[config.mk]
export PLATFORM = asap7
export DESIGN_NAME = logic_mux_pipe
export DESIGN_NICKNAME = d
export VERILOG_FILES = /design/src/rtl/logic_mux_pipe.sv
export SDC_FILE = /design/constraint.sdc
export NUM_CORES = 1
export LEC_CHECK = 0
export BUFFER_PORTS_ARGS = -buffer_cell BUFx2_ASAP7_75t_R
export CORE_MARGIN = 1
export CORE_UTILIZATION = 50
export CORNER = BC
export CTS_CLUSTER_SIZE = 12
export DETAILED_ROUTE_END_ITERATION = 16
export GPL_TIMING_DRIVEN = 0
export PLACE_DENSITY = 0.83
export SYNTH_ARGS = -nofsm -noshare
export SYNTH_HDL_FRONTEND = slang
export SYNTH_SLANG_ARGS = --single-unit
export TNS_END_PERCENT = 5
[constraint.sdc]
# times in ps, capacitances in fF
create_clock -name clk -period 450 [get_ports clk]
set_clock_uncertainty 5 [all_clocks]
set_input_delay 45 -clock clk [delete_from_list [all_inputs] [get_ports clk]]
set_output_delay 45 -clock clk [all_outputs]
set_load 1 [all_outputs]
[src/rtl/logic_mux_pipe.sv]
`default_nettype none
// +--------------------------------------------------------------------------+
// | logic_mux_pipe : one-hot NCH-way channel mux with a valid/ready output   |
// | register and a saturating illegal-select counter.                        |
// | Option macro LOGIC_MUX_HOLD_EN: illegal selects replay the last legal    |
// | result instead of zero.                                                  |
// | Rev 1.0                                                                  |
// +--------------------------------------------------------------------------+
module logic_mux_pipe #(
  parameter int WIDTH     = 4,
  parameter int NCH       = 4,
  parameter int ERR_CNT_W = 8
) (
  input  logic                   clk,
  input  logic                   reset_L,
  input  logic                   in_valid,
  output logic                   in_ready,
  input  logic [NCH-1:0]         mux_selector,
  input  logic [NCH*WIDTH-1:0]   mux_in,
  output logic                   out_valid,
  input  logic                   out_ready,
  output logic [WIDTH-1:0]       mux_out,
  output logic                   out_err,
  output logic [ERR_CNT_W-1:0]   err_count
);

  localparam logic [ERR_CNT_W-1:0] c_ERR_MAX = {ERR_CNT_W{1'b1}};

  logic                 r_out_valid;
  logic [WIDTH-1:0]     r_mux_out;
  logic                 r_out_err;
  logic [ERR_CNT_W-1:0] r_err_count;

  logic                 w_accept;
  logic                 w_any;
  logic                 w_multi;
  logic                 w_legal;
  logic [WIDTH-1:0]     w_sel_data;
  logic [WIDTH-1:0]     w_ill_data;
  logic [WIDTH-1:0]     w_next_data;

  assign in_ready = !r_out_valid || out_ready;
  assign w_accept = in_valid && in_ready;

  // x & (x-1) clears the lowest set bit, so a nonzero remainder means >1 bit.
  assign w_any   = |mux_selector;
  assign w_multi = |(mux_selector & (mux_selector - NCH'(1)));
  assign w_legal = w_any && !w_multi;

  always_comb begin
    w_sel_data = '0;
    for (int i = 0; i < NCH; i++) begin
      if (mux_selector[i]) begin
        w_sel_data = w_sel_data | mux_in[i*WIDTH +: WIDTH];
      end
    end
  end

`ifdef LOGIC_MUX_HOLD_EN
  logic [WIDTH-1:0] r_hold;

  always_ff @(posedge clk or negedge reset_L) begin
    if (!reset_L) begin
      r_hold <= '0;
    end else if (w_accept && w_legal) begin
      r_hold <= w_sel_data;
    end
  end

  assign w_ill_data = r_hold;
`else
  assign w_ill_data = '0;
`endif

  assign w_next_data = w_legal ? w_sel_data : w_ill_data;

  always_ff @(posedge clk or negedge reset_L) begin
    if (!reset_L) begin
      r_out_valid <= 1'b0;
      r_mux_out   <= '0;
      r_out_err   <= 1'b0;
      r_err_count <= '0;
    end else begin
      if (w_accept) begin
        r_out_valid <= 1'b1;
        r_mux_out   <= w_next_data;
        r_out_err   <= !w_legal;
        if (!w_legal && (r_err_count != c_ERR_MAX)) begin
          r_err_count <= r_err_count + ERR_CNT_W'(1);
        end
      end else if (out_ready) begin
        r_out_valid <= 1'b0;
      end
    end
  end

  assign out_valid = r_out_valid;
  assign mux_out   = r_mux_out;
  assign out_err   = r_out_err;
  assign err_count = r_err_count;

endmodule
`default_nettype wire

==> results of run 1 <==
[area by class of cell]
type	instances	area [um2]	area share [%]
plain buffers	1	0.117	0.703
clock buffers	3	0.219	1.32
inverters	18	0.787	4.75
multi-input cells	51	5.79	34.9
flip-flops and latches	14	5.31	32.0
well taps	34	0.991	5.98
tie cells	14	0.612	3.69
repair buffers	38	2.77	16.7
[power groups by stage]
stage          Combinational, mW  Sequential, mW  Clock [mW]
2_1_floorplan             0.0417          0.0662           0
3_3_place_gp              0.0629          0.0675           0
3_5_place_dp              0.0639          0.0681           0
4_1_cts                   0.0641          0.0670      0.0232
5_1_grt                   0.0668          0.0680      0.0242
6_report                  0.0635          0.0670      0.0230
[final timing paths]
kind                                          startpoint                  endpoint  slack [ps]
worst min register to register  err_count[7]$_DFFE_PN0P_  err_count[7]$_DFFE_PN0P_          42
worst max register to register  err_count[0]$_DFFE_PN0P_  err_count[3]$_DFFE_PN0P_         244
min in group clk                                in_valid     out_valid$_DFFE_PN0P_          21
max in group asynchronous                        reset_L  err_count[0]$_DFFE_PN0P_         419
worst min-delay path                             reset_L    mux_out[1]$_DFFE_PN0P_          12
worst max-delay path            err_count[0]$_DFFE_PN0P_  err_count[3]$_DFFE_PN0P_         244
[worst reg2reg max path, stage by stage (launching register included)]
cell,delay (ps)
DFFASRHQNx1,53
OR5x1,48
OR4x2,41
NAND2x2,12
OR3x1,17
XNOR2x1,16
[per-stage QoR]
step                hold WS (ps)  cell area [um2]  utilization [%]  worst slack [ps]  power [mW]
floorplan                   23.1             12.6                -               257       0.108
global placement            40.1             16.4             73.4               250       0.130
detailed placement          41.6             16.4             73.4               249       0.132
CTS                         12.5             16.6             74.4               245       0.154
global route                12.5             16.6             74.4               241       0.159
finish                      12.2             16.6             74.4               244       0.154
[cell families (layout without fill, tap and decap cells)]
group	count (synthesis)	count (layout)
AND/OR/NAND/NOR	29	29
other	1	14
AO/OA/AOI/OAI	17	17
XOR/XNOR	5	5
buffers and inverters	19	60
flip-flops	14	14
[flip-flops by register name, indices dropped and copies added (netlist names)]
register   count
out_valid      1
out_err        1
err_count      8
mux_out        4
[per-layer routing]
layer | global-route usage, % | up-vias | wire length [um]
M4 | 2.32 | 25 | 29
M3 | 14.0 | 85 | 130
M1 | - | 383 | -
M7 | 0 | - | 0
M6 | 0 | 0 | 0
M2 | 14.8 | 511 | 88
M5 | 4.03 | 0 | 16
[placed cells by master (no fill, tap or decap), types with 3 or more instances in the layout]
cell	instances
AND3x1	4
AO21x1	6
AO221x1	4
AO22x1	4
BUFx2	41
DFFASRHQNx1	14
INVx1	18
NAND2x1	3
OR4x1	3
TIEHIx1	14
XNOR2x1	4
==> results.yml, run 1 <==
sta:
  worst_pin_slew_ps: 61.1
  timing.final.crit_period_ps: 206
  period_share_pct: 45.7
  hold_viol_final: 0
  finalSetupTns_ps: 0
  slew-limit-headroom_pct: 80.9
  setup_viol: 0
  max_freq_mhz: 4860
  rsz0062_at_grt: "false"
  slew_violations: 0
synthesis:
  async_flop_share_pct: 100
  synth_xor_area_share_pct: 7.14
  synthCells: 85
  synthMostInstantiatedCell: "INVx1"
  synth_simple_gate_area_share_pct: 24.6
  synth_fa_ha_area_share_pct: 0
  synth_common_cells: "INVx1 (18), DFFASRHQNx1 (14), AO21x1 (6)"
  synth_area_per_cell_um2: 0.142
  synthFlopType: "DFFASRHQNx1"
  ys_seq_area_share_pct: 44.1
  syn_area_um2: 12.0
  yosys.area.top_type: "DFFASRHQNx1"
  yosys.cell_types.count: 26
  synth_comb_area_leader: "simple AND/OR/NAND/NOR gates"
  yosys_warnings: 1
  yosys-top-cells-area: "DFFASRHQNx1 (44%), INVx1 (6.5%), XNOR2x1 (5.8%)"
  ys_ff_latch: 14
  synth_top_area_share_pct: 44.1
  synth_compound_area_share_pct: 16.3
route:
  drtIter0Drc: 12
  wl_per_cell_um: 1.53
  ant_nets: 0
  firstDrtPassIters: 2
  drt_wl_total_um: 264
  dr_total_vias: 1004
  drc: 0
  vias_per_cell: 5.80
finish:
  area_growth_pct: 37.8
  finalNonFillerCells: 173
  nets: 165
  fillers: 140
  drive_gt1_share_pct: 38.1
  n_antenna_cell: 0
worst_setup_path:
  crit_chain: "OR5x1, OR4x2, NAND2x2, OR3x1, XNOR2x1"
  endpoint_kind: "flip-flop"
  crit_cells: 5
  path_class: "reg -> reg"
  reg2regPathDepth: 5
  required_ps: 462
  arrival_ps: 218
  critPathLaunchType: "flip-flop"
  crit_family: "simple AND/OR/NAND/NOR gates"
  cpPeakStageDelay_ps: 53
  slowest_stage: "DFFASRHQNx1"
  crit_buf_inv: 0
  crit_fanout: 5
pwr:
  ir_drop_mv: 3.83
  p_sw_share_pct: 34.5
  power_density_nw_per_um2: 9250
  seqPwrFrac_pct: 43.6
  p_int_uw: 101
  switchingPower_uw: 52.9
  pwr-share-comb_pct: 41.3
  p_leak_nw: 8.10
  clkPwrFrac_pct: 15.0
run_status:
  run_status: "finished clean"
clock_tree:
  htree_levels: 1
  cts.sinks: 14
  cts-root-buf: "BUFx2"
  cts-hold-fix-buffers: 0
  post-cts-setup-buffers: 0
  cts_buffers: 3
  cts_resized: 0
  clk_pin_slew_ps: 17
  cts_tree: "done"
  clk_path_buf_depth: 2
  insertion_delay_ps: 31
grt:
  grt_max_degree: 15
  first_global_vias: 983
  grt.overflow.total: 0
  grt_first_pass_wirelength_um: 441
  track_usage_pct: 7.14
placement:
  place.gp.congestion: 0.536
  hpwl_um: 224
  port_buffers: 38
  place_inst: 170
job:
  cap_violations: 0
die:
  start_util_pct: 54.0
  rows: 17
  die_x_um: 6.91
  core_area_um2: 22.3
  ios: 39
  dieArea_um2: 47.7
  die_y_um: 6.91
min_path:
  min_path_type: "in -> async"
No activity file was read; power rests on OpenSTA's default activity.
==> run 2: changes to the inputs <==
Settings changed: CORE_UTILIZATION 50 to 48, PLACE_DENSITY 0.83 to 0.8.
Clock period 450 ps to 190 ps, I/O delays scaled along.
==> run 2 against run 1 <==
Net effect: wire length decreased by 2.7%; clock-buffer cell count increased by 1; hold slack got worse by 4.0 ps; clock power increased to 3.5 times the previous value; first-iteration DRC count increased to 3.2 times the previous value; die area increased by 2.9%; critical path depth unchanged; highest routed layer unchanged.
==> results.yml, run 2 (same netlist as run 1, synthesis figures left out) <==
grt:
  grt.overflow.total: 0
  grt_max_degree: 15
  track_usage_pct: 7.07
  first_global_vias: 1033
  grt_first_pass_wirelength_um: 448
route:
  wl_per_cell_um: 1.41
  firstDrtPassIters: 2
  drt_wl_total_um: 257
  ant_nets: 0
  drtIter0Drc: 38
  drc: 0
  dr_total_vias: 1009
  vias_per_cell: 5.54
pwr:
  power_density_nw_per_um2: 23300
  total_power_uw: 402
  ir_drop_mv: 10.7
  p_leak_nw: 8.66
finish:
  finalNonFillerCells: 182
  layout_common_cells: "BUFx2 (44), INVx1 (18), DFFASRHQNx1 (14), TIEHIx1 (14), AO21x1 (6)"
  area_growth_pct: 43.7
  nets: 171
  mostFrequentLayoutCell: "BUFx2"
  largest_reg_flops: 8
  fin_util_pct: 71.7
  n_antenna_cell: 0
  drive_gt1_share_pct: 41.1
clock_tree:
  htree_levels: 1
  clk_pin_slew_ps: 19
  clk_path_buf_depth: 2
  cts_buffers: 3
  insertion_delay_ps: 31
  cts.sinks: 14
  cts-root-buf: "BUFx2"
  cts_tree: "done"
die:
  core_area_um2: 24.1
  ios: 39
  die_x_um: 7.01
  rows: 18
  die_y_um: 7.01
  dieArea_um2: 49.1
  start_util_pct: 49.9
worst_setup_path:
  rrSetupSlack_ps: 6
  arrival_ps: 198
  endpoint_kind: "flip-flop"
  path_class: "reg -> reg"
  reg2reg_from: "err_count[2]$_DFFE_PN0P_"
  required_ps: 204
  crit_fanout: 3
  startpoint: "err_count[2]$_DFFE_PN0P_"
  critPathLaunchType: "flip-flop"
sta:
  worst_pin_slew_ps: 59.4
  max_freq_mhz: 5440
  hold_viol_final: 0
  period_share_pct: 96.8
  finalSetupTns_ps: 0
  slew-limit-headroom_pct: 81.4
  setup_viol: 0
  rsz0062_at_grt: "false"
  slew_violations: 0
  timing.final.crit_period_ps: 184
  setup_slack_ps: 6.10
run_status:
  run_status: "finished clean"
placement:
  hpwl_um: 212
  port_buffers: 38
  place.gp.congestion: 0.568
  place_inst: 172
  pre_cts_ws_ps: -8.30
job:
  cap_violations: 0
min_path:
  min_path_type: "in -> async"
[run 2: final timing paths]
kind / to / depth (start not counted)
worst max register to register: err_count[3]$_DFFE_PN0P_ / 5
min in group clk: out_valid$_DFFE_PN0P_ / 4
worst min-delay path: err_count[1]$_DFFE_PN0P_ / 3
worst max-delay path: err_count[3]$_DFFE_PN0P_ / 5
max in group asynchronous: out_valid$_DFFE_PN0P_ / 3
worst min register to register: err_count[7]$_DFFE_PN0P_ / 1
[run 2: layout make-up]
class / instances / area, um2
plain buffers: 1 / 0.117
clock buffers: 4 / 0.394
fillers: 134 / 6.84
inverters: 18 / 0.787
multi-input cells: 51 / 5.79
flip-flops and latches: 14 / 5.31
well taps: 36 / 1.05
tie cells: 14 / 0.612
repair buffers: 44 / 3.25
[run 2: worst max-delay path, cell delays in order (launching register included)]
cell,delay [ps]
DFFASRHQNx1,47
OR5x1,38
OR4x2,36
NAND2x2,11
OR3x1,17
XNOR2x1,16
[run 2: timing repair]
action                                  CTS  global route
pin swaps                                 2             0
hold buffers                              3             0
endpoints found under the hold margin    15             0
gates resized for setup                   0             0
endpoints found under the setup margin    5             5
setup buffers                             2             1
[run 2: where the power goes]
group / switching, mW / internal, mW / total, mW
sequential: 0.0196 / 0.134 / 0.154
combinational: 0.0753 / 0.0923 / 0.168
clock: 0.0360 / 0.0448 / 0.0808
total: 0.131 / 0.272 / 0.402
[run 2: per-layer routing]
metal	wire, um	global-route usage, %
M4	34	4.13
M2	86	13.3
M6	0	0
M3	119	14.0
M5	17	3.53
M7	0	0
[run 2: metrics by stage]
step	area [um2]	hold slack, ps
after floorplan	12.6	-2.90
after global placement	16.4	18.6
after detailed placement	16.4	18.4
after CTS	17.2	7.05
after global routing	17.3	7.70
final	17.3	8.18
==> run 3: changes to the inputs <==
Settings changed: ABC_AREA set to 1, CORE_UTILIZATION 48 to 50, TNS_END_PERCENT 5 to 10.
==> run 3 against run 2 <==
Net effect: area after synthesis rose by 24%; sequential power fell by 8%; sequential share of layout area down 4.2 points; critical path depth up 1; clock power increased by 2%; register-to-register slack is essentially flat; die area rose by 14%; largest cell class unchanged; hold slack lost 6.8 ps; first-iteration DRC count down 42%.
==> results.yml, run 3 <==
worst_setup_path:
  reg2reg_from: "err_count[0]$_DFFE_PN0P_"
  slowest_stage: "DFFASRHQNx1"
  arrival_ps: 199
  endpoint: "err_count[1]$_DFFE_PN0P_"
  r2r_end: "err_count[1]$_DFFE_PN0P_"
  startpoint: "err_count[0]$_DFFE_PN0P_"
  reg2regPathDepth: 6
  cpPeakStageDelay_ps: 59
  path_class: "reg -> reg"
  required_ps: 204
  cpMostUsedCell: "NOR2x2"
  rrSetupSlack_ps: 5
  endpoint_kind: "flip-flop"
  crit_chain: "NOR2x2, NAND2x2, NOR2x2, INVx2, NAND3x1, NAND2x1"
  crit_fanout: 7
  critPathLaunchType: "flip-flop"
grt:
  grt.overflow.total: 0
  first_global_vias: 1128
  grt_max_degree: 15
  track_usage_pct: 6.52
  grt_first_pass_wirelength_um: 485
die:
  core_area_um2: 27.7
  dieArea_um2: 55.9
  die_y_um: 7.48
  rows: 19
  die_x_um: 7.48
  start_util_pct: 54.1
  ios: 39
placement:
  place_inst: 196
  pre_cts_ws_ps: 9.15
  hpwl_um: 239
  port_buffers: 38
  place.gp.congestion: 0.524
route:
  drt_wl_total_um: 283
  wl_per_cell_um: 1.39
  dr_total_vias: 1117
  firstDrtPassIters: 2
  ant_nets: 0
  drc: 0
  vias_per_cell: 5.50
  drtIter0Drc: 22
clock_tree:
  cts_buffers: 3
  htree_levels: 1
  cts.sinks: 14
  cts_resized: 0
  clk_pin_slew_ps: 19
  clk_path_buf_depth: 2
  cts_tree: "done"
  cts-hold-fix-buffers: 3
  post-cts-setup-buffers: 0
  insertion_delay_ps: 31
  cts-root-buf: "BUFx2"
pwr:
  power_density_nw_per_um2: 20500
  ir_drop_mv: 8.85
  p_leak_nw: 9.80
min_path:
  min_path_type: "in -> reg"
synthesis:
  yosys.cell_types.count: 21
  synth_common_cells: "INVx1 (17), DFFASRHQNx1 (14), NAND2x1 (11)"
  ys_ff_latch: 14
  async_flop_share_pct: 100
  ys_seq_area_share_pct: 35.4
  syn_area_um2: 15.0
  yosys_warnings: 1
  synthMostInstantiatedCell: "INVx1"
  synthFlopType: "DFFASRHQNx1"
  synth_top_area_share_pct: 35.4
  yosys.area.top_type: "DFFASRHQNx1"
  synthCells: 107
  synth_area_per_cell_um2: 0.140
  yosys-top-cells-area: "DFFASRHQNx1 (35%), OAI21x1 (7.8%), NAND3x1 (7.5%)"
sta:
  worst_pin_slew_ps: 80.2
  setup_slack_ps: 4.95
  setup_viol: 0
  timing.final.crit_period_ps: 185
  finalSetupTns_ps: 0
  slew_violations: 0
  hold_viol_final: 0
  max_freq_mhz: 5400
  period_share_pct: 97.4
  slew-limit-headroom_pct: 74.9
  rsz0062_at_grt: "false"
job:
  cap_violations: 0
run_status:
  run_status: "finished clean"
finish:
  finalNonFillerCells: 203
  n_antenna_cell: 0
  mostFrequentLayoutCell: "BUFx2"
  drive_gt1_share_pct: 40.6
  nets: 190
  fillers: 143
  fin_util_pct: 72.4
  largest_reg_flops: 8
  layout_common_cells: "BUFx2 (44), INVx1 (17), DFFASRHQNx1 (14), TIEHIx1 (14), NAND2x1 (11)"
  area_growth_pct: 33.8
run 3: layer usage:
metal  GRT usage, %  up-vias  wire (um)
M1                -      447          -
M2             13.4      580        101
M3             12.2       68        129
M4             2.83       22         27
M5             3.77        0         25
M6                0        0          0
M7                0        -          0
run 3: cell type report:
cell class | count | area [um2] | share of cell area [%]
Clock buffer | 4 | 0.394 | 1.96
Inverter | 20 | 1.01 | 5.02
Multi-Input combinational cell | 72 | 8.63 | 43.1
Sequential cell | 14 | 5.31 | 26.5
Tap cell | 38 | 1.11 | 5.53
Tie cell | 14 | 0.612 | 3.05
Timing Repair Buffer | 41 | 2.99 | 14.9
run 3: how the worst min path moves through the flow:
stage	from	end	slack, ps	cells past startpoint
after global placement	reset_L	err_count[5]$_DFFE_PN0P_	19	1
after floorplan	reset_L	err_count[0]$_DFFE_PN0P_	-3	0
after CTS	out_ready	out_valid$_DFFE_PN0P_	0.9	3
final	out_ready	out_valid$_DFFE_PN0P_	1	3
after global routing	out_ready	out_valid$_DFFE_PN0P_	0.9	3
after detailed placement	reset_L	err_count[5]$_DFFE_PN0P_	19	1
run 3: critical path: cells and delay by family (launching register included):
kind	cells	cell delay [ps]
flip-flops	1	59
AND/OR/NAND/NOR	5	84
buffers and inverters	1	21
run 3: kinds of logic after synthesis:
group / Yosys count / synth area share [%]
flops: 14 / 35.4
compound gates: 28 / 22.2
simple gates: 36 / 26.8
buf+inv: 20 / 6.71
xor+xnor: 8 / 8.56
other cells: 1 / 0.292
run 3: power by group:
part,switching (mW),total (mW),internal (mW)
combinational,0.0938,0.186,0.0924
sequential,0.0245,0.142,0.118
clock,0.0376,0.0825,0.0449
run 3: per-stage QoR:
stage	power [mW]	area, um2	hold slack (ps)
final	0.411	20.0	1.34
after global routing	0.424	20.0	0.905
after CTS	0.413	20.0	0.854
after detailed placement	0.331	19.4	18.8
after global placement	0.327	19.4	18.5
after floorplan	0.279	15.6	-2.90
